Note: the PDK is modified. The flow below ran on ASAP7 with modified .lib files, in which the cells' delays, pin capacitances and power were randomly rescaled. The results are therefore not those of the original ASAP7. The other PDK files (.lef, .gds, wire RC) are unchanged.

<file path="src/rtl/if_fetch.sv">
// -----------------------------------------------------------------------------
// if_fetch
//
// Instruction-fetch stage feeding the IF/ID pipeline register. Owns the program
// counter, keeps at most one instruction-memory request in flight, and buffers
// returned words together with their PCs in a small FIFO. The FIFO head is
// presented combinationally to IF/ID.
//
// Parameters
//   RESET_PC    first fetch address after reset (word aligned)
//   FIFO_DEPTH  fetch-buffer entries (power of 2, >= 2)
//
// Ports
//   clk          in   clock, rising edge
//   rst          in   asynchronous reset, active-low
//   stall        in   IF/ID not accepting; head entry is held
//   flush        in   redirect fetch to redirect_pc, clears the buffer
//   redirect_pc  in   new fetch address (low two bits ignored)
//   imem_req     out  request valid
//   imem_addr    out  request address (0 when no request)
//   imem_gnt     in   request accepted this cycle
//   imem_rvalid  in   read data valid (no back-pressure)
//   imem_rdata   in   instruction word
//   if_pc        out  PC of head instruction, 0 when !if_valid
//   if_inst      out  head instruction, 0 when !if_valid
//   if_valid     out  head entry is presented to IF/ID
// -----------------------------------------------------------------------------
module if_fetch #(
  parameter logic [31:0] RESET_PC   = 32'h0000_0000,
  parameter int          FIFO_DEPTH = 2
) (
  input  logic        clk,
  input  logic        rst,
  input  logic        stall,
  input  logic        flush,
  input  logic [31:0] redirect_pc,
  output logic        imem_req,
  output logic [31:0] imem_addr,
  input  logic        imem_gnt,
  input  logic        imem_rvalid,
  input  logic [31:0] imem_rdata,
  output logic [31:0] if_pc,
  output logic [31:0] if_inst,
  output logic        if_valid
);

  localparam int PTR_W = $clog2(FIFO_DEPTH);
  localparam int CNT_W = PTR_W + 1;
  localparam logic [CNT_W-1:0] DEPTH_C = CNT_W'(FIFO_DEPTH);

  typedef enum logic [1:0] {IDLE, REQ, WAIT} state_t;

  state_t           state_reg, state_next;
  logic [31:0]      fetch_pc_reg, fetch_pc_next;
  logic [31:0]      req_pc_reg, req_pc_next;
  logic             discard_reg, discard_next;
  logic [PTR_W-1:0] wr_ptr_reg, rd_ptr_reg;
  logic [CNT_W-1:0] count_reg;

  logic [31:0] pc_mem   [FIFO_DEPTH];
  logic [31:0] inst_mem [FIFO_DEPTH];

  logic has_space;
  logic handshake;
  logic outstanding;
  logic push;
  logic pop;

  // Redirect targets are forced to word alignment, so the low bits never matter.
  wire unused_ok = &{1'b0, redirect_pc[1:0]};

  // A request is only offered when the response is guaranteed a free slot,
  // which is why the FIFO can never overflow while waiting for data.
  assign has_space = (count_reg < DEPTH_C);
  assign imem_req  = (state_reg == REQ) && has_space;
  assign imem_addr = imem_req ? fetch_pc_reg : 32'h0;
  assign handshake = imem_req && imem_gnt;

  // A word is still owed by memory after this edge if a request is granted
  // now, or we are waiting and the data has not arrived this cycle.
  assign outstanding = handshake || ((state_reg == WAIT) && !imem_rvalid);

  assign push = (state_reg == WAIT) && imem_rvalid && !discard_reg && !flush;

  // Presentation is combinational from the head entry; a flush hides it in
  // the same cycle so IF/ID never latches a wrong-path instruction.
  assign if_valid = (count_reg != '0) && !flush;
  assign if_pc    = if_valid ? pc_mem[rd_ptr_reg]   : 32'h0;
  assign if_inst  = if_valid ? inst_mem[rd_ptr_reg] : 32'h0;
  assign pop      = if_valid && !stall;

  // ---------------------------------------------------------------------------
  // Fetch FSM: next-state logic
  // ---------------------------------------------------------------------------
  always_comb begin
    state_next    = state_reg;
    fetch_pc_next = fetch_pc_reg;
    req_pc_next   = req_pc_reg;
    discard_next  = discard_reg;

    case (state_reg)
      IDLE: state_next = REQ;
      REQ: begin
        if (handshake) begin
          req_pc_next = fetch_pc_reg;
          state_next  = WAIT;
        end
      end
      WAIT: begin
        if (imem_rvalid) begin
          // A discarded word belongs to a stale path, so the PC must not advance.
          if (discard_reg) begin
            discard_next = 1'b0;
          end else begin
            fetch_pc_next = fetch_pc_reg + 32'd4;
          end
          state_next = REQ;
        end
      end
      default: state_next = IDLE;
    endcase

    // Redirect overrides normal sequencing. If a word is still owed by memory
    // we must wait for it (and drop it) before the new path can be requested.
    if (flush) begin
      fetch_pc_next = {redirect_pc[31:2], 2'b00};
      if (outstanding) begin
        discard_next = 1'b1;
        state_next   = WAIT;
      end else begin
        discard_next = 1'b0;
        state_next   = REQ;
      end
    end
  end

  // ---------------------------------------------------------------------------
  // Fetch FSM: state register
  // ---------------------------------------------------------------------------
  always_ff @(posedge clk or negedge rst) begin
    if (!rst) begin
      state_reg    <= IDLE;
      fetch_pc_reg <= RESET_PC;
      req_pc_reg   <= 32'h0;
      discard_reg  <= 1'b0;
    end else begin
      state_reg    <= state_next;
      fetch_pc_reg <= fetch_pc_next;
      req_pc_reg   <= req_pc_next;
      discard_reg  <= discard_next;
    end
  end

  // ---------------------------------------------------------------------------
  // Fetch buffer pointers and occupancy
  // ---------------------------------------------------------------------------
  always_ff @(posedge clk or negedge rst) begin
    if (!rst) begin
      wr_ptr_reg <= '0;
      rd_ptr_reg <= '0;
      count_reg  <= '0;
    end else if (flush) begin
      wr_ptr_reg <= '0;
      rd_ptr_reg <= '0;
      count_reg  <= '0;
    end else begin
      if (push) begin
        wr_ptr_reg <= wr_ptr_reg + PTR_W'(1);
      end
      if (pop) begin
        rd_ptr_reg <= rd_ptr_reg + PTR_W'(1);
      end
      case ({push, pop})
        2'b10:   count_reg <= count_reg + CNT_W'(1);
        2'b01:   count_reg <= count_reg - CNT_W'(1);
        default: count_reg <= count_reg;
      endcase
    end
  end

  // Buffer storage needs no reset: entries are only visible while counted.
  always_ff @(posedge clk) begin
    if (push) begin
      pc_mem[wr_ptr_reg]   <= req_pc_reg;
      inst_mem[wr_ptr_reg] <= imem_rdata;
    end
  end

endmodule
</file>
<file path="config.mk">
export PLATFORM = asap7
export DESIGN_NAME = if_fetch
export DESIGN_NICKNAME = d
export VERILOG_FILES = /design/src/rtl/if_fetch.sv
export SDC_FILE = /design/constraint.sdc
export NUM_CORES = 1
export LEC_CHECK = 0
export ABC_AREA = 1
export BUFFER_PORTS_ARGS = -buffer_cell BUFx2_ASAP7_75t_R
export CORE_MARGIN = 3
export CORE_UTILIZATION = 63
export CORNER = TC
export DETAILED_ROUTE_END_ITERATION = 16
export HOLD_SLACK_MARGIN = 10.0
export PLACE_DENSITY = 0.88
export RECOVER_POWER = 25
export SETUP_SLACK_MARGIN = 10.0
export SYNTH_ARGS = -nofsm -noshare
export SYNTH_HDL_FRONTEND = slang
export SYNTH_SLANG_ARGS = --single-unit
export TC_NLDM_LIB_FILES = /design/modified/asap7sc7p5t_AO_RVT_TT_nldm_211120.lib /design/modified/asap7sc7p5t_INVBUF_RVT_TT_nldm_220122.lib /design/modified/asap7sc7p5t_OA_RVT_TT_nldm_211120.lib /design/modified/asap7sc7p5t_SIMPLE_RVT_TT_nldm_211120.lib /design/modified/asap7sc7p5t_SEQ_RVT_TT_nldm_220123.lib
</file>
<file path="constraint.sdc">
# times in ps, capacitances in fF
create_clock -name clk -period 690 [get_ports clk]
set_clock_uncertainty 5 [all_clocks]
set_input_delay 34.5 -clock clk [delete_from_list [all_inputs] [get_ports clk]]
set_output_delay 34.5 -clock clk [all_outputs]
set_load 0.5 [all_outputs]
</file>
<file path="asap7_excerpts/config.mk">
# From asap7/config.mk (excerpt)
# A value set with ?= is a default, which the design's own settings replace.
export DONT_USE_CELLS          = *x1p*_ASAP7* *xp*_ASAP7*
export DONT_USE_CELLS          += SDF* ICG*
export IO_PLACER_H             ?= M4
export IO_PLACER_V             ?= M5
export MIN_ROUTING_LAYER       ?= M2
export MIN_CLK_ROUTING_LAYER   ?= M4
export MAX_ROUTING_LAYER       ?= M7
</file>
<file path="asap7_excerpts/tech.lef">
# From asap7/lef/asap7_tech_1x_201209.lef (excerpt)
LAYER M2
  TYPE ROUTING ;
  DIRECTION HORIZONTAL ;
  WIDTH 0.018 ;
  PITCH 0.045 0.036 ;
END M2
LAYER M3
  TYPE ROUTING ;
  DIRECTION VERTICAL ;
  PITCH 0.036 ;
  WIDTH 0.018 ;
END M3
LAYER M4
  TYPE ROUTING ;
  DIRECTION HORIZONTAL ;
  PITCH 0.048 ;
  WIDTH 0.024 ;
END M4
LAYER M5
  TYPE ROUTING ;
  DIRECTION VERTICAL ;
  PITCH 0.048 ;
  WIDTH 0.024 ;
END M5
LAYER M6
  TYPE ROUTING ;
  DIRECTION HORIZONTAL ;
  PITCH 0.064 ;
  WIDTH 0.032 ;
END M6
LAYER M7
  TYPE ROUTING ;
  DIRECTION VERTICAL ;
  PITCH 0.064 ;
  WIDTH 0.032 ;
  TYPE ROUTING ;
  DIRECTION VERTICAL ;
END M7
# From asap7/lef/asap7sc7p5t_28_R_1x_220121a.lef (excerpt)
SITE asap7sc7p5t
  CLASS CORE ;
  SIZE 0.054 BY 0.270 ;
END asap7sc7p5t
</file>
<file path="asap7_excerpts/setRC.tcl">
# From asap7/setRC.tcl (excerpt)
# kohm/um and fF/um, for estimates until the routed wires are extracted.
set_layer_rc -layer M2 -resistance 4.62311E-02 -capacitance 1.84542E-01
set_layer_rc -layer M3 -resistance 3.63251E-02 -capacitance 1.53955E-01
set_layer_rc -layer M4 -resistance 2.03083E-02 -capacitance 1.89434E-01
set_layer_rc -layer M5 -resistance 1.93005E-02 -capacitance 1.71593E-01
set_layer_rc -layer M6 -resistance 1.18619E-02 -capacitance 1.76146E-01
set_layer_rc -layer M7 -resistance 1.25311E-02 -capacitance 1.47030E-01
set_wire_rc -signal -resistance 3.23151E-02 -capacitance 1.73323E-01
set_wire_rc -clock -resistance 5.13971E-02 -capacitance 1.44549E-01
</file>
<file path="asap7_excerpts/modified/cells.lib">
/* modified .lib (not the original values) */
/* Excerpt of the modified library that the flow read. It holds, for a selection of cell families,
   the type with the most total area after synthesis of the first run. Some cells of the worst setup
   path after synthesis of the first run are included. Delay tables are given for some arcs of that
   path, cut to the rows and columns near its slews and loads. The other tables are samples, cut to
   their first index points. Units and nominal conditions, the same in each file, are given once.
   Everything else is left out. */
/* /design/modified/asap7sc7p5t_AO_RVT_TT_nldm_211120.lib (modified) */
library (asap7sc7p5t_AO_RVT_TT_nldm_211120) {
  delay_model : table_lookup;
  capacitive_load_unit (1,ff);
  leakage_power_unit : "1pW";
  time_unit : "1ps";
  voltage_unit : "1V";
  nom_voltage : 0.7;
  lu_table_template (delay_template_7x7_x1) {
    variable_1 : input_net_transition;
    variable_2 : total_output_net_capacitance;
  }
  cell (AO21x2_ASAP7_75t_R) {
    area : 0.10206;
    leakage_power () {
      value : 183.416;
    }
    pin (Y) {
      direction : output;
      function : "(A1 * A2) + (B)";
      max_capacitance : 92.16;
      timing () {
        related_pin : "A2";
        timing_sense : positive_unate;
        timing_type : combinational;
        cell_rise (delay_template_7x7_x1) {
          index_1 ("5, 10, 20, 40");
          index_2 ("1.44, 2.88");
          values ( \
            "21.0822, 24.8962", \
            "22.727, 26.533", \
            "25.8698, 29.733", \
            "31.4387, 35.297" \
          );
        }
      }
    }
    pin (A1) {
      direction : input;
      capacitance : 0.734367;
    }
    pin (A2) {
      direction : input;
      capacitance : 0.754776;
    }
    pin (B) {
      direction : input;
      capacitance : 0.755629;
    }
  }
}
/* /design/modified/asap7sc7p5t_INVBUF_RVT_TT_nldm_220122.lib (modified) */
library (asap7sc7p5t_INVBUF_RVT_TT_nldm_211120) {
  lu_table_template (delay_template_7x7_x1) {
    variable_1 : input_net_transition;
    variable_2 : total_output_net_capacitance;
  }
  cell (BUFx2_ASAP7_75t_R) {
    area : 0.0729;
    leakage_power () {
      value : 182.811;
    }
    pin (Y) {
      direction : output;
      function : "A";
      max_capacitance : 92.16;
    }
    pin (A) {
      direction : input;
      capacitance : 0.550307;
    }
  }
  cell (BUFx3_ASAP7_75t_R) {
    area : 0.08748;
    pin (Y) {
      direction : output;
      function : "A";
      max_capacitance : 92.16;
      timing () {
        related_pin : "A";
        timing_sense : positive_unate;
        timing_type : combinational;
        cell_rise (delay_template_7x7_x1) {
          index_1 ("5, 10, 20");
          index_2 ("5.76, 11.52");
          values ( \
            "27.675, 37.5987", \
            "29.8895, 39.8243", \
            "33.9709, 43.7991" \
          );
        }
      }
    }
    pin (A) {
      direction : input;
      capacitance : 0.648478;
    }
  }
  cell (INVx1_ASAP7_75t_R) {
    area : 0.04374;
    leakage_power () {
      value : 78.7846;
    }
    pin (Y) {
      direction : output;
      function : "!A";
      max_capacitance : 46.08;
    }
    pin (A) {
      direction : input;
      capacitance : 0.694319;
    }
  }
  cell (INVx2_ASAP7_75t_R) {
    area : 0.05832;
    pin (Y) {
      direction : output;
      function : "!A";
      max_capacitance : 92.16;
      timing () {
        related_pin : "A";
        timing_sense : negative_unate;
        timing_type : combinational;
        cell_rise (delay_template_7x7_x1) {
          index_1 ("40, 80, 160");
          index_2 ("1.44, 2.88");
          values ( \
            "17.2479, 23.2969", \
            "23.2289, 31.6014", \
            "31.351, 42.9031" \
          );
        }
      }
    }
    pin (A) {
      direction : input;
      capacitance : 1.33595;
    }
  }
}
/* /design/modified/asap7sc7p5t_OA_RVT_TT_nldm_211120.lib (modified) */
library (asap7sc7p5t_OA_RVT_TT_nldm_211120) {
  lu_table_template (delay_template_7x7_x1) {
    variable_1 : input_net_transition;
    variable_2 : total_output_net_capacitance;
  }
  power_lut_template (power_template_7x7_x1) {
    variable_1 : input_transition_time;
    variable_2 : total_output_net_capacitance;
  }
  cell (OA21x2_ASAP7_75t_R) {
    area : 0.10206;
    leakage_power () {
      value : 291.628;
    }
    pin (Y) {
      direction : output;
      function : "(A1 * B) + (A2 * B)";
      max_capacitance : 92.16;
      timing () {
        related_pin : "A1";
        timing_sense : positive_unate;
        timing_type : combinational;
        cell_rise (delay_template_7x7_x1) {
          index_1 ("5, 10");
          index_2 ("1.44, 2.88, 5.76");
          values ( \
            "25.6626, 30.1495, 37.9372", \
            "27.513, 31.9968, 39.7749" \
          );
        }
      }
      internal_power () {
        related_pin : "B";
        when : "(!A1 * A2)";
        rise_power (power_template_7x7_x1) {
          index_1 ("5, 10");
          index_2 ("1.44, 2.88, 5.76");
          values ( \
            "0.114993, 0.12055, 0.126188", \
            "0.112542, 0.117931, 0.123713" \
          );
        }
      }
    }
    pin (A1) {
      direction : input;
      capacitance : 0.63234;
    }
    pin (A2) {
      direction : input;
      capacitance : 0.666776;
    }
    pin (B) {
      direction : input;
      capacitance : 0.652826;
    }
  }
}
/* /design/modified/asap7sc7p5t_SIMPLE_RVT_TT_nldm_211120.lib (modified) */
library (asap7sc7p5t_SIMPLE_RVT_TT_nldm_211120) {
  lu_table_template (delay_template_7x7_x1) {
    variable_1 : input_net_transition;
    variable_2 : total_output_net_capacitance;
  }
  power_lut_template (power_template_7x7_x1) {
    variable_1 : input_transition_time;
    variable_2 : total_output_net_capacitance;
  }
  cell (AND2x2_ASAP7_75t_R) {
    area : 0.08748;
    leakage_power () {
      value : 149.786;
    }
    pin (Y) {
      direction : output;
      function : "(A * B)";
      max_capacitance : 92.16;
    }
    pin (A) {
      direction : input;
      capacitance : 0.463993;
    }
    pin (B) {
      direction : input;
      capacitance : 0.505269;
    }
  }
  cell (AND3x1_ASAP7_75t_R) {
    area : 0.08748;
    pin (Y) {
      direction : output;
      function : "(A * B * C)";
      max_capacitance : 46.08;
      timing () {
        related_pin : "A";
        timing_sense : positive_unate;
        timing_type : combinational;
        cell_rise (delay_template_7x7_x1) {
          index_1 ("20, 40");
          index_2 ("0.72, 1.44");
          values ( \
            "26.5864, 30.3804", \
            "31.5568, 35.4647" \
          );
        }
      }
    }
    pin (A) {
      direction : input;
      capacitance : 0.566165;
    }
    pin (B) {
      direction : input;
      capacitance : 0.530894;
    }
    pin (C) {
      direction : input;
      capacitance : 0.530198;
    }
  }
  cell (AND4x1_ASAP7_75t_R) {
    area : 0.10206;
    pin (Y) {
      direction : output;
      function : "(A * B * C * D)";
      max_capacitance : 46.08;
      timing () {
        related_pin : "A";
        timing_sense : positive_unate;
        timing_type : combinational;
        cell_rise (delay_template_7x7_x1) {
          index_1 ("10, 20, 40, 80");
          index_2 ("0.72, 1.44, 2.88");
          values ( \
            "28.0994, 32.3558, 39.4449", \
            "30.7729, 34.9888, 42.1062", \
            "36.0524, 40.3323, 47.4552", \
            "43.3907, 47.6928, 54.9757" \
          );
        }
      }
    }
    pin (A) {
      direction : input;
      capacitance : 0.570835;
    }
    pin (B) {
      direction : input;
      capacitance : 0.53042;
    }
    pin (C) {
      direction : input;
      capacitance : 0.527332;
    }
    pin (D) {
      direction : input;
      capacitance : 0.545068;
    }
  }
  cell (NAND2x1_ASAP7_75t_R) {
    area : 0.08748;
    leakage_power () {
      value : 94.8849;
    }
    pin (Y) {
      direction : output;
      function : "(!A) + (!B)";
      max_capacitance : 46.08;
      timing () {
        related_pin : "A";
        timing_sense : negative_unate;
        timing_type : combinational;
        cell_rise (delay_template_7x7_x1) {
          index_1 ("5, 10, 20");
          index_2 ("0.72, 1.44");
          values ( \
            "8.71676, 11.2067", \
            "10.1577, 12.7294", \
            "13.2306, 15.7538" \
          );
        }
      }
    }
    pin (A) {
      direction : input;
      capacitance : 1.34665;
    }
    pin (B) {
      direction : input;
      capacitance : 1.34685;
    }
  }
  cell (NOR2x1_ASAP7_75t_R) {
    area : 0.08748;
    leakage_power () {
      value : 100.937;
    }
    pin (Y) {
      direction : output;
      function : "(!A * !B)";
      max_capacitance : 46.08;
      timing () {
        related_pin : "A";
        timing_sense : negative_unate;
        timing_type : combinational;
        cell_rise (delay_template_7x7_x1) {
          index_1 ("5, 10");
          index_2 ("0.72, 1.44");
          values ( \
            "10.4457, 13.6034", \
            "12.138, 15.3206" \
          );
        }
      }
      internal_power () {
        related_pin : "B";
        rise_power (power_template_7x7_x1) {
          index_1 ("5, 10");
          index_2 ("0.72, 1.44, 2.88");
          values ( \
            "0.177903, 0.18139, 0.183895", \
            "0.172263, 0.177628, 0.179116" \
          );
        }
      }
    }
    pin (A) {
      direction : input;
      capacitance : 1.21165;
    }
    pin (B) {
      direction : input;
      capacitance : 1.23079;
    }
  }
  cell (OR3x1_ASAP7_75t_R) {
    area : 0.08748;
    leakage_power () {
      value : 212.391;
    }
    pin (Y) {
      direction : output;
      function : "(A) + (B) + (C)";
      max_capacitance : 46.08;
      timing () {
        related_pin : "A";
        timing_sense : positive_unate;
        timing_type : combinational;
        cell_rise (delay_template_7x7_x1) {
          index_1 ("5, 10");
          index_2 ("0.72, 1.44, 2.88");
          values ( \
            "12.9056, 15.874, 21.5153", \
            "14.531, 17.4939, 23.144" \
          );
        }
      }
    }
    pin (A) {
      direction : input;
      capacitance : 0.585594;
    }
    pin (B) {
      direction : input;
      capacitance : 0.547531;
    }
    pin (C) {
      direction : input;
      capacitance : 0.547815;
    }
  }
  cell (TIEHIx1_ASAP7_75t_R) {
    area : 0.04374;
    leakage_power () {
      value : 1.70106;
    }
    pin (H) {
      direction : output;
      function : "1";
    }
  }
  cell (XOR2x2_ASAP7_75t_R) {
    area : 0.16038;
    leakage_power () {
      value : 485.769;
    }
    pin (Y) {
      direction : output;
      function : "(A * !B) + (!A * B)";
      max_capacitance : 92.16;
      timing () {
        related_pin : "A";
        timing_sense : positive_unate;
        timing_type : combinational;
        when : "!B";
        cell_rise (delay_template_7x7_x1) {
          index_1 ("5, 10, 20");
          index_2 ("1.44, 2.88");
          values ( \
            "26.4289, 30.9112", \
            "27.813, 32.2921", \
            "30.3792, 34.8375" \
          );
        }
      }
    }
    pin (A) {
      direction : input;
      capacitance : 1.2155;
    }
    pin (B) {
      direction : input;
      capacitance : 1.28308;
    }
  }
}
/* /design/modified/asap7sc7p5t_SEQ_RVT_TT_nldm_220123.lib (modified) */
library (asap7sc7p5t_SEQ_RVT_TT_nldm_220123) {
  lu_table_template (delay_template_7x7) {
    variable_1 : input_net_transition;
    variable_2 : total_output_net_capacitance;
  }
  power_lut_template (passive_power_template_7x1) {
    variable_1 : input_transition_time;
  }
  cell (DFFASRHQNx1_ASAP7_75t_R) {
    area : 0.37908;
    pin (QN) {
      direction : output;
      function : "IQN";
      max_capacitance : 46.08;
      timing () {
        related_pin : "CLK";
        timing_sense : non_unate;
        timing_type : rising_edge;
        cell_fall (delay_template_7x7) {
          index_1 ("5, 10");
          index_2 ("1.44, 2.88, 5.76, 11.52");
          values ( \
            "87.1995, 100.824, 120.968, 153.39", \
            "89.7869, 103.418, 123.562, 155.991" \
          );
        }
      }
    }
    pin (CLK) {
      direction : input;
      capacitance : 0.509189;
    }
    pin (D) {
      direction : input;
      capacitance : 0.617847;
    }
    pin (RESETN) {
      direction : input;
      capacitance : 0.813769;
    }
    pin (SETN) {
      direction : input;
      capacitance : 1.1874;
    }
    ff (IQN,IQNN) {
      clear : "!SETN";
      clocked_on : "CLK";
      next_state : "!D";
      preset : "!RESETN";
    }
  }
  cell (DFFHQNx1_ASAP7_75t_R) {
    area : 0.2916;
    leakage_power () {
      value : 408.932;
    }
    pin (QN) {
      direction : output;
      function : "IQN";
      max_capacitance : 46.08;
    }
    pin (CLK) {
      direction : input;
      capacitance : 0.52221;
      internal_power () {
        when : "(!D * !QN)";
        fall_power (passive_power_template_7x1) {
          index_1 ("5, 10");
          values ( \
            "0.309872, 0.308019" \
          );
        }
      }
    }
    pin (D) {
      direction : input;
      capacitance : 0.614704;
    }
    ff (IQN,IQNN) {
      clocked_on : "CLK";
      next_state : "!D";
    }
  }
}
</file>
Results with the modified .lib:
# Yosys cells after proc, flatten, opt, wreduce, memory -nomap -nowiden
# Memories as Yosys holds them, arrays and structs flattened.
# Cells that the tools add are included.
# word_totals
regBits,71
mem_bits_rw,128
output_inout_bits,98
word_cells,70
mem_count,2
# mem_list
memory,words,word_bits,read_ports,rd_clocked_by_memory_dff,wr,line_no,rtl
inst_mem,2,32,1,0,1,61,logic [31:0] inst_mem [FIFO_DEPTH];
pc_mem,2,32,1,0,1,60,logic [31:0] pc_mem [FIFO_DEPTH];
# op_classes
add_sub_neg,5
order_cmp,1
n_eq_ne,7
mux,24
reduce_logical,24
# op_table
cell,count
2-to-1 mux 32 bit,7
adder 32 x 3 -> 32 bit (second input constant),1
2-to-1 mux 1 bit,10
2-to-1 mux 2 bit,5
nonzero test 2 bit,5
logical AND 1 bit,8
!= test 3 bit (second input constant),2
case mux 2 bit (3 select lines),1
AND reduction 2 bit,3
equality test 2 x 1 -> 1 bit (second input constant),2
equality test 2 bit (second input constant),2
zero test 1 bit,4
case mux 2 bit (2 select lines),1
AND reduction 3 bit,1
nonzero test 3 bit,1
adder 1 bit (second input constant),2
adder 2 x 1 -> 2 bit (second input constant),1
zero test 2 bit,1
< comparator 2 bit (second input constant),1
!= test 2 bit (second input constant),1
subtractor 2 x 1 -> 2 bit (second input constant),1
logical OR 1 bit,1

# Depth between registers and ports, before layout
# Gate-level depths: netlist of the first run.
# logic_depth
word_depth,7
ltp_mapped,9
mapped_depth_nobuf,8

# Least setup slack after synthesis of the first run
# OpenSTA, ideal clock, no wires.
# synth_path
kind,register to register
from,register state_reg[1]
to,memory pc_mem[0][13]
arrival_ps,326.6
setup_slack_ps,330.4
stages_incl_launch_ff,9
path_buffers,4
period_less_slack_ps,359.6
cell_sequence,DFFASRHQNx1 > INVx2 > AND4x1 > BUFx3 > AND3x1 > BUFx6f > BUFx12f > BUFx12f > AO21x2
# synth_between
elab_chain_cells,6
# synth_rtl
element,line_no,rtl
"start, declared",53,"state_t state_reg, state_next;"
"start signal, assigned",147,state_reg <= state_next;
equality test 2 bit,83,assign push = (state_reg == WAIT) && imem_rvalid && !discard_reg && !flush;
logical AND 1 bit (3 in series),83,
2-to-1 mux 1 bit,183,if (push) begin
2-to-1 mux 1 bit (not written as such),184,pc_mem[wr_ptr_reg] <= req_pc_reg;
"end, declared",60,
# No other way between the ends.

# Worst setup path after layout of the first run
# layout_path
from,register rd_ptr_reg
to,output port if_pc[17]
# layout_between
elab_chain_cells,2
# layout_rtl
element,line_no,rtl
"start, declared",57,"logic [PTR_W-1:0] wr_ptr_reg, rd_ptr_reg;"
"start signal, assigned",171,rd_ptr_reg <= rd_ptr_reg + PTR_W'(1);
memory (2 x 32 bit),-,
2-to-1 mux 32 bit,88,assign if_pc = if_valid ? pc_mem[rd_ptr_reg] : 32'h0;
"end, declared",42,"output logic [31:0] if_pc,"
# No other way between the ends.

# Use of the excerpt's cells after synthesis of the first run
# synth_cell_usage
cell,count,area_um2
DFFHQNx1,124,36.158
DFFASRHQNx1,67,25.398
NOR2x1,227,19.858
OA21x2,125,12.758
NAND2x1,131,11.460
AO21x2,49,5.001
AND2x2,48,4.199
AND3x1,44,3.849
INVx1,70,3.062
BUFx2,38,2.770
XOR2x2,11,1.764
BUFx3,15,1.312
AND4x1,6,0.612
OR3x1,4,0.350
INVx2,3,0.175
TIEHIx1,1,0.044
other types (17),145,17.831
all cells,1108,146.602

# Worst setup path after synthesis of the first run, arc by arc
# OpenSTA, ideal clock, no wires.
# synth_launch
kind,register to register
launch_clock_arrival_ps,0.0
# synth_path_arcs
cell,pins,edge_in_out,input_slew_ps,load_fF,arc_delay_ps,t_out_ps
DFFASRHQNx1,CLK to QN,rise to fall,0.0,2.92,98.5,98.5
INVx2,A to Y,fall to rise,57.6,1.14,18.4,116.9
AND4x1,A to Y,rise to rise,21.0,0.65,30.6,147.5
BUFx3,A to Y,rise to rise,15.2,6.31,32.9,180.4
AND3x1,A to Y,rise to rise,28.5,1.24,31.5,211.9
BUFx6f,A to Y,rise to rise,18.1,10.49,31.5,243.4
BUFx12f,A to Y,rise to rise,24.8,18.22,33.5,276.9
BUFx12f,A to Y,rise to rise,24.7,7.55,27.9,304.8
AO21x2,A2 to Y,rise to rise,14.1,0.61,21.8,326.6
# synth_capture
arrival_ps,326.6
t_required_ps,657.0
setup_slack_ps,330.4

Results with the modified .lib:
==> results.md, run 1 <==
* Status: complete, but fails checks
* Failing checks: slew limit
* Largest area contributor in the netlist: DFFHQNx1
* Via Count at ~11000
* DIE AREA at 452 µm²
* Switching Power at 522 µW
* Post-synthesis sequential area ratio at between 40% and 50%
* Max-Cap Viols at 0
* Setup crit start: rd_ptr_reg
* Cell Area, Synth at 147 µm²
* Slew Limit Fails at slightly below 70
* Synth top area share at roughly 25%
* Comb pwr share at a little under half
* Register area at a little over 60 µm²
* CTS max path bufs at 2
* Placement Rows at 55
* Drt wl/cell at 2.05 µm
* Top flop regs: inst_mem: 64 flops, pc_mem: 60 flops
* Post-DRT Antenna Nets at 0
* Syn Inst Count at 1108
* Hold/Removal Path Class: input port to register
* Dpl hpwl at 2230 µm
* Required @ worst endpoint at 651 ps
* Max FFs per register at 64
* Total negative setup slack at 0 ps
* VDD IR-drop max at ~2600 µV
* Synth Register Bits at between 150 and 200
* Syn avg cell area at 0.132 µm²
* Reg2reg start: state_reg[1]
* Most used DFF post-synth: DFFHQNx1
* RSZ-0062 raised after global routing: false
* DR WL M3 at roughly 1800 µm
* Largest net degree at the start of global routing at between 60 and 70
* Die Span Y at ~21 µm
* Worst-Skew Late Latency at approximately 110 ps
* Worst Setup Start Kind: register
* Pre-antenna DRT Iters at 4
* Diode count at 0
* Area occupied by multi-input gates at 73.7 µm²
* Clock-pin slew on the worst setup and hold paths at 26 ps
* CP Max Fanout at 50
* Synth top area cells: DFFHQNx1 25%, DFFASRHQNx1 17%, NOR2x1 14%
* Internal Dissipation at ~560 µW
* Vias in the first global route at around 11000
* M2 Routed Length at 1170 µm
* Net Sw Frac at 48.1%
* Largest Register: inst_mem
* Root buffer cell: BUFx4
* Most instantiated cells after synthesis: 227 x NOR2x1, 131 x NAND2x1, 125 x OA21x2, 124 x DFFHQNx1, 70 x INVx1
* CTS H-tree depth at 4
* PortBufs at around 160
* Worst path slowest cell: DFFASRHQNx1
* Clk pwr share at about a fifth
* Critical-path cell list: INVx4 > BUFx3 > NOR2x1 > OA21x2 > BUFx2
* TritonCTS Sinks at around 190
* Most numerous cell in the Yosys netlist: NOR2x1
* Fill count at between 900 and 1000
* Share of cells above drive strength 1 at between 40% and 50%
* M4 wire length at ~430 µm
* Total power at between 1 and 1.5 mW
* Post-Place Cells at between 1000 and 1500
* Ys Warns at 1
* Core ar. at around 230 µm²
* Period utilisation layout at between 80% and 90%
* Sequential share of power at 33.4%
* P&R area growth vs syn at 26.4%
* GRT Total Usage at 9.12%
* Count of final hold-check violations at 0
* Vias/cell at between 6 and 7
* Remaining DRCs at 0
* Setup violators final at 0
* Crit Path Category: register to primary output
* P_leak at between 200 and 250 nW
* Worst hold slack at roughly 15 ps
* Slew Limit Headroom at -24.3%
* Initial DRC Count at around 260
* Pwr dens at between 5000 and 6000 nW/µm²
* Ports at between 150 and 200
* Routability cong. at around 0.55
* WL final at 3500 µm
* CTS tree: built
* Async S/R FF share, synth at around a third
* CP arrival at 541 ps
* Fmax at 1720 MHz
* Total CTS buffers at 17
* Delay-heaviest family, CP: buffers and inverters
* Worst path max stage delay at around 120 ps
* Final min period at between 500 and 600 ps
* Total Nets Final at around 1700
* Starting density of the core at approximately 65%
* Slew at the pin closest to its max-slew limit at 398 ps
* CP endpoint kind: primary output
* WP buf/inv at 3
* Layout Cells excl Fill at ~1700
* Post-synthesis cell type count at 33
* GR Overflow Total at 0
* First-pass GRT wire length at between 5000 and 6000 µm
* Die W at approximately 21 µm
* Origin of the worst min-delay path: redirect_pc[17]
==> routing by layer <==
layer	vias to the layer above	global-route usage [%]	share of wire (%)
M7	-	0	0
M6	0	0	0
M5	0	2.14	3.4
M4	112	3.59	12
M3	765	19.6	51
M2	5989	18.7	33
M1	4455	-	-
==> what timing repair did <==
item | CTS | global route
endpoints found under the hold margin | 180 | 36
gates resized for setup | 0 | 0
hold buffers | 285 | 7
setup buffers | 0 | 0
==> final timing paths <==
| check | to | cells past startpoint | slack (ps) |
|---|---|---|---|
| max | if_pc[17] | 5 | 110 |
| min | fetch_pc_reg[17] | 7 | 15 |
| max reg2reg | pc_mem[1][31] | 6 | 112 |
| min reg2reg | inst_mem[1][30] | 2 | 89 |
| max in group asynchronous | req_pc_reg[6] | 6 | 569 |
| min in group asynchronous | fetch_pc_reg[27] | 6 | 32 |
==> cells in the final DEF (no fill, tap or decap), types with 2 or more instances in the layout <==
master,n
AND2x2,48
AND3x1,44
AND4x1,6
AO21x1,53
AO21x2,49
AO221x1,4
AOI21x1,4
AOI22x1,19
BUFx10,16
BUFx2,456
BUFx3,7
BUFx6f,4
CKINVDCx5p33,3
DFFASRHQNx1,67
DFFHQNx1,124
INVx1,68
INVx2,5
INVx3,2
INVx4,2
INVx5,3
NAND2x1,132
NAND3x1,10
NOR2x1,228
OA21x2,125
OAI21x1,25
OR3x1,4
TIEHIx1,67
TIELOx1,4
XOR2x2,11
==> kinds of logic (layout without fill, tap and decap cells) <==
kind of cell,count (synthesis),count (layout),share of synthesized area (%)
flops,191,191,42.0
simple gates,475,475,29.1
xor+xnor,11,11,1.20
compound gates,281,281,20.1
buf+inv,148,571,7.59
other cells,2,71,0.0597
==> final cells by class <==
cell class,count,area share [%]
Clock buffer,20,2.16
Tie cell,71,1.68
Clock inverter,12,1.09
Inverter,73,1.78
Tap cell,110,1.73
Timing Repair Buffer,466,18.5
Multi-Input combinational cell,767,39.8
Sequential cell,191,33.2
==> through the flow <==
step / instance area [µm²] / setup WS, ps / util, %
global route: 185 / 90.1 / 81.9
detailed placement: 158 / 215 / 69.9
floorplan: 150 / 330 / -
global placement: 158 / 217 / 69.9
CTS: 185 / 121 / 81.8
finish: 185 / 110 / 81.9
==> tightest hold or removal path, delay by kind of cell <==
kind,cells,cell delay (ps)
buf+inv,5,109
simple gates,2,16
==> power groups by stage <==
stage | Combinational (mW) | Clock (mW) | Sequential (mW)
after detailed placement | 0.436 | 0 | 0.367
after global routing | 0.524 | 0.240 | 0.368
after CTS | 0.487 | 0.229 | 0.361
after floorplan | 0.362 | 0 | 0.359
after global placement | 0.430 | 0 | 0.365
final | 0.495 | 0.229 | 0.362
(Power assumes the default switching activity.)
==> run 2: changes to the inputs <==
- ABC_AREA: 1 -> 0
- CORE_UTILIZATION: 63 -> 52
- PLACE_DENSITY: 0.88 -> 0.78
- clock period: 690 -> 470 ps (I/O delays scaled with it)
Results with the modified .lib:
==> results.md, run 2 <==
* Clock-pin slew on the worst setup and hold paths at 25 ps (was 26 ps)
* TritonCTS Sinks at 191 (unchanged)
* Synth top area share at 27.0% (was 24.7%)
* P&R area growth vs syn at 32.8% (was 26.4%)
* Worst reg2reg endpoint: fetch_pc_reg[12] (was pc_mem[1][31])
* Setup violators final at 0 (unchanged)
* Total Nets Final at 1562 (was 1657)
* Diode count at 0 (unchanged)
* Required @ worst endpoint at 552 ps (was 651 ps)
* Post-synthesis sequential area ratio at 46.0% (was 42.0%)
* Worst path slowest cell: DFFASRHQNx1 (unchanged)
* Hold path cells at 4 (was 7)
* Placement Rows at 58 (was 55)
* Most instantiated cells after synthesis: 124 x DFFHQNx1, 102 x NAND2x1, 90 x AO21x1, 87 x AND2x2, 71 x INVx1 (was 227 x NOR2x1, 131 x NAND2x1, 125 x OA21x2, 124 x DFFHQNx1, 70 x INVx1)
* DR WL M3 at 1680 µm (was 1790 µm)
* Starting density of the core at 53.5% (was 64.8%)
* Status: completed (was complete, but fails checks)
* CP arrival at 538 ps (was 541 ps)
* Total CTS buffers at 17 (unchanged)
* Crit Path Category: register to register (was register to primary output)
* M4 wire length at 420 µm (was 431 µm)
* CTS H-tree depth at 4 (unchanged)
* Root buffer cell: BUFx4 (unchanged)
* PortBufs at 161 (unchanged)
* Fmax at 2200 MHz
* Slew at the pin closest to its max-slew limit at 240 ps (was 398 ps)
* Syn Inst Count at 980 (was 1108)
* Async S/R FF share, synth at 35.1% (unchanged)
* Worst path max stage delay at 115 ps (was 118 ps)
* CP endpoint kind: register (was primary output)
* Commonest non-fill, non-tap cell in the layout: BUFx2 (unchanged)
* CTS tree: built (unchanged)
* Largest area contributor in the netlist: DFFHQNx1 (unchanged)
* First-pass GRT wire length at 5130 µm (was 5420 µm)
* Post-Place Cells at 1273 (was 1386)
* Share of cells above drive strength 1 at 50.3% (was 46.1%)
* Worst slack, placed at 57.2 ps (was 215 ps)
* Die W at 22.0 µm (was 21.3 µm)
* Largest Register: inst_mem (unchanged)
* M2 Routed Length at 1130 µm (was 1170 µm)
* Die Span Y at 22.0 µm (was 21.3 µm)
* WP buf/inv at 3 (unchanged)
* Dpl hpwl at 2180 µm (was 2230 µm)
* Period utilisation layout at a little over nine tenths
* VDD IR-drop max at 3220 µV (was 2590 µV)
* Origin of the worst min-delay path: imem_gnt (was redirect_pc[17])
* Core ar. at 250 µm² (was 226 µm²)
* Synth Register Bits at 191 (unchanged)
* Cell Area, Synth at 134 µm² (was 147 µm²)
* Critical-path cell list: INVx1 > OR3x1 > BUFx6f > OR4x1 > XOR2x2 > AO21x1 > BUFx2 (was INVx4 > BUFx3 > NOR2x1 > OA21x2 > BUFx2)
* Remaining DRCs at 0 (unchanged)
* CTS max path bufs at 2 (unchanged)
* GRT Total Usage at 8.16% (was 9.12%)
* Ys Warns at 1 (unchanged)
* Synth top area cells: DFFHQNx1 27%, DFFASRHQNx1 19%, NAND2x1 6.7% (was DFFHQNx1 25%, DFFASRHQNx1 17%, NOR2x1 14%)
* Vias/cell at 6.68 (was 6.62)
* CP Max Fanout at 14 (was 50)
* Drt wl/cell at 2.10 µm (was 2.05 µm)
* Top flop regs: inst_mem: 64 flops, pc_mem: 60 flops (unchanged)
* Worst Setup Start Kind: register (unchanged)
* Post-route worst setup slack at 14.8 ps (was 110 ps)
* Max-Cap Viols at 0 (unchanged)
* Worst-Skew Late Latency at 116 ps (was 114 ps)
* Syn avg cell area at 0.137 µm² (was 0.132 µm²)
* Vias in the first global route at 9818 (was 10608)
* Post-synthesis cell type count at 33 (unchanged)
* Commonest non-fill, non-tap cells in the layout: 474 x BUFx2, 124 x DFFHQNx1, 102 x NAND2x1 (was 456 x BUFx2, 228 x NOR2x1, 132 x NAND2x1)
* Fraction of synthesized cell area in xor and xnor cells at 2.28% (was 1.20%)
* Pwr dens at 7270 nW/µm² (was 5860 nW/µm²)
* Most numerous cell in the Yosys netlist: DFFHQNx1 (was NOR2x1)
* Hold/Removal Path Class: input port to register (unchanged)
* Delay-heaviest family, CP: simple AND/OR/NAND/NOR gates (was buffers and inverters)
* Final min period at 455 ps
* Slew Limit Headroom at 25.0% (was -24.3%)
* Total power at 1.29 mW (was 1.09 mW)
* P_leak at 232 nW (was 225 nW)
* RSZ-0062 raised after global routing: false (unchanged)
* Adder-cell share of the synthesized area at 0% (unchanged)
* Count of final hold-check violations at 0 (unchanged)
* Hold EP: req_pc_reg[15] (was fetch_pc_reg[17])
* Post-DRT Antenna Nets at 0 (unchanged)
* Initial DRC Count at 228 (was 263)
* Worst R2R Path Depth at 7 (was 6)
* Routability cong. at 0.554 (was 0.549)
* Worst path depth at 7 (was 5)
* GR Overflow Total at 0 (unchanged)
* DIE AREA at 486 µm² (was 452 µm²)
* Simple-gate share of the synthesized area at 23.2% (was 29.1%)
* Most used DFF post-synth: DFFHQNx1 (unchanged)
* Max FFs per register at 64 (unchanged)
* WL final at 3400 µm (was 3500 µm)
* Pre-antenna DRT Iters at 4 (unchanged)
* Total negative setup slack at 0 ps (unchanged)
* Reg2reg start: state_reg[0] (was state_reg[1])
* Slew Limit Fails at 0 (was 68)
* R2r setup slk at 15 ps (was 112 ps)
* Largest net degree at the start of global routing at 69 (was 64)
* Main combinational cell family by area after synthesis: simple AND/OR/NAND/NOR gates (unchanged)
* Layout Cells excl Fill at 1621 (was 1710)
* Post-synthesis compound-gate area fraction at 21.2% (was 20.1%)
* Via Count at 10834 (was 11321)
* Worst hold slack at 12.4 ps (was 14.6 ps)
* Ports at 168 (unchanged)
run 2: cell types whose count changed in the layout (fill, tap and decap cells not counted), moves of 37 or more:
| cell | previous run | this run |
|---|---|---|
| AO21x2 | 49 | 0 |
| AND2x2 | 48 | 87 |
| OA211x2 | 0 | 65 |
| NOR2x1 | 228 | 65 |
| AO21x1 | 53 | 90 |
| AOI21x1 | 4 | 60 |
| OA21x2 | 125 | 35 |
run 2: layer usage:
metal	vias up	part of all wire [%]	global-route usage, %
M6	0	0	0
M1	4218	-	-
M7	-	0	0
M2	5773	33	16.8
M5	2	5.0	2.75
M3	692	49	16.8
M4	149	12	3.40
run 2: worst max-delay path by stage:
stage / startpoint / to / slack (ps)
final: state_reg[0] / fetch_pc_reg[12] / 15
after floorplan: fetch_pc_reg[3] / fetch_pc_reg[21] / 83
after detailed placement: state_reg[0] / pc_mem[0][11] / 57
after global placement: state_reg[0] / pc_mem[0][11] / 59
after global routing: count_reg[1] / if_inst[17] / 9
after CTS: count_reg[1] / if_pc[21] / 9
run 2: area by class of cell:
type / instances / area, µm²
clock buffers: 17 / 3.37
clock inverters: 15 / 2.39
fillers: 1206 / 72.4
inverters: 71 / 3.12
multi-input cells: 631 / 62.5
flip-flops and latches: 191 / 61.6
well taps: 116 / 3.38
tie cells: 71 / 3.11
repair buffers: 509 / 38.5
run 2: through the flow:
| stage | utilization, % | area, µm² |
|---|---|---|
| after global placement | 59.4 | 149 |
| after floorplan | - | 137 |
| final | 71.1 | 178 |
| after CTS | 69.7 | 175 |
| after detailed placement | 59.4 | 149 |
| after global routing | 71.1 | 178 |
run 2: timing repair:
item,in CTS,in global routing
endpoints found under the hold margin,182,65
cloned,1,0
hold buffers,265,46
pin swaps,1,1
endpoints found under the setup margin,84,52
setup buffers,3,1
run 2: tightest hold or removal path, stage by stage:
cell and delay (ps):
BUFx2 16, BUFx2 61, AND3x1 42, AOI21x1 9
run 2: kinds of logic (layout without fill, tap and decap cells):
group | after synthesis | after routing
xor+xnor | 19 | 19
compound gates | 265 | 265
buf+inv | 156 | 612
simple gates | 347 | 347
other cells | 2 | 71
flops | 191 | 191
run 2: report_power, final:
| part | switching (mW) | internal [mW] |
|---|---|---|
| clock | 0.215 | 0.116 |
| sequential | 0.165 | 0.379 |
| combinational | 0.244 | 0.175 |
| total | 0.623 | 0.671 |
==> run 3: changes to the inputs <==
- CORE_ASPECT_RATIO: not set -> 1.4
- RECOVER_POWER: 25 -> 50
Results with the modified .lib:
==> results.md, run 3 (synthesized netlist as in run 2, its figures left out) <==
* Remaining DRCs at 0 (unchanged)
* Pre-antenna DRT Iters at 4 (unchanged)
* Slew Limit Headroom at 15.0% (was 25.0%)
* Top flop regs: inst_mem: 64 flops, pc_mem: 60 flops (unchanged)
* WL final at 3340 µm (was 3400 µm)
* Period utilisation layout at 96.6% (was 96.9%)
* Routability cong. at 0.515 (was 0.554)
* Hold/Removal Path Class: input port to register (unchanged)
* CTS max path bufs at 2 (unchanged)
* First-pass GRT wire length at 4890 µm (was 5130 µm)
* Fmax at 2200 MHz (about the same)
* Setup violators final at 0 (unchanged)
* Total Nets Final at 1571 (was 1562)
* Root buffer cell: BUFx4 (unchanged)
* Hold EP: fetch_pc_reg[28] (was req_pc_reg[15])
* Worst hold slack at 18.1 ps (was 12.4 ps)
* Status: completed (unchanged)
* Commonest non-fill, non-tap cell in the layout: BUFx2 (unchanged)
* CP Max Fanout at 62 (was 14)
* Total power at 1.31 mW (was 1.29 mW)
* Starting density of the core at 53.3% (was 53.5%)
* DIE AREA at 489 µm² (was 486 µm²)
* Total negative setup slack at 0 ps (unchanged)
* Die Span Y at 25.0 µm (was 22.0 µm)
* Largest net degree at the start of global routing at 125 (was 69)
* Diode count at 0 (unchanged)
* CTS tree: built (unchanged)
* Commonest non-fill, non-tap cells in the layout: 483 x BUFx2, 124 x DFFHQNx1, 102 x NAND2x1 (was 474 x BUFx2, 124 x DFFHQNx1, 102 x NAND2x1)
* Max FFs per register at 64 (unchanged)
* Hold path cells at 7 (was 4)
* Post-route cell area at 180 µm² (was 178 µm²)
* TritonCTS Sinks at 191 (unchanged)
* Via Count at 10707 (was 10834)
* P_leak at 237 nW (was 232 nW)
* Reg2reg start: state_reg[0] (unchanged)
* Initial DRC Count at 167 (was 228)
* P&R area growth vs syn at 34.1% (was 32.8%)
* R2r setup slk at 26 ps (was 15 ps)
* Core ar. at 252 µm² (was 250 µm²)
* Worst Setup Start Kind: register (unchanged)
* Clock-pin slew on the worst setup and hold paths at 24 ps (was 25 ps)
* Worst R2R Path Depth at 5 (was 7)
* Final min period at 454 ps (was 455 ps)
* Worst reg2reg endpoint: pc_mem[0][30] (was fetch_pc_reg[12])
* Largest Register: inst_mem (unchanged)
* Post-DRT Antenna Nets at 0 (unchanged)
* Post-route worst setup slack at 16.1 ps (was 14.8 ps)
* Slew at the pin closest to its max-slew limit at 272 ps (was 240 ps)
* Worst slack, placed at 61.7 ps (was 57.2 ps)
* GR Overflow Total at 0 (unchanged)
* Share of cells above drive strength 1 at 50.6% (was 50.3%)
* Ports at 168 (unchanged)
* CP arrival at 425 ps (was 538 ps)
* Max-Cap Viols at 0 (unchanged)
* Total CTS buffers at 17 (unchanged)
* RSZ-0062 raised after global routing: true (was false)
* Worst-Skew Late Latency at 114 ps (was 116 ps)
* Dpl hpwl at 2080 µm (was 2180 µm)
* PortBufs at 161 (unchanged)
* Crit Path Category: register to primary output (was register to register)
* Die W at 19.6 µm (was 22.0 µm)
* CTS H-tree depth at 4 (unchanged)
* Count of final hold-check violations at 0 (unchanged)
* Required @ worst endpoint at 442 ps (was 552 ps)
* VDD IR-drop max at 2750 µV (was 3220 µV)
* GRT Total Usage at 7.65% (was 8.16%)
* Vias/cell at 6.48 (was 6.68)
* Vias in the first global route at 9597 (was 9818)
* Slew Limit Fails at 0 (unchanged)
* Drt wl/cell at 2.02 µm (was 2.10 µm)
* DP Area at 150 µm² (was 149 µm²)
* CP endpoint kind: primary output (was register)
* Placement Rows at 69 (was 58)
* Origin of the worst min-delay path: redirect_pc[28] (was imem_gnt)
* Pwr dens at 7280 nW/µm² (was 7270 nW/µm²)
-- run 3: cell type report --
class,instances,area (µm²)
clock buffers,23,4.87
clock inverters,9,0.729
fillers,1214,71.9
inverters,71,3.12
multi-input cells,631,62.5
flip-flops and latches,191,61.6
well taps,138,4.02
tie cells,71,3.11
repair buffers,518,39.7
-- run 3: how the worst max path moves through the flow --
stage,slack [ps],to,start
after floorplan,83,fetch_pc_reg[21],fetch_pc_reg[3]
after global placement,65,fetch_pc_reg[12],state_reg[0]
after detailed placement,62,fetch_pc_reg[12],state_reg[0]
after CTS,14,if_inst[26],rd_ptr_reg
after global routing,0.7,if_inst[14],rd_ptr_reg
final,16,if_inst[7],rd_ptr_reg
-- run 3: report_power, final --
part / internal, mW / switching (mW)
registers: 0.379 / 0.163
logic: 0.177 / 0.242
clock network: 0.154 / 0.192
total: 0.710 / 0.597
-- run 3: metal layers --
metal  global-route usage, %  up-vias  share of wire (%)  wire [µm]
M1                         -     4235                  -          -
M2                      15.4     5747                 33       1110
M3                      16.0      649                 51       1700
M4                      3.83       76                 13        430
M5                      1.94        0                2.8         95
M6                         0        0                  0          0
M7                         0        -                  0          0
-- run 3: worst max-delay path, cell delays in order (launching register included) --
cell         delay (ps)
DFFASRHQNx1         118
BUFx3                47
BUFx16f              43
NAND2x1              24
OA211x2              37
BUFx2                26
-- run 3: stage by stage --
stage               util (%)  cells
global route            71.4   1652
CTS                     70.0   1604
finish                  71.4   1652
detailed placement      59.8   1297
floorplan                  -   1049
global placement        59.8   1297
-- run 3: repair_timing --
item | 4_1_cts | 5_1_grt
setup buffers | 6 | 2
cloned | 0 | 1
hold buffers | 269 | 45
pin swaps | 1 | 0
endpoints found under the setup margin | 77 | 41
endpoints found under the hold margin | 184 | 64
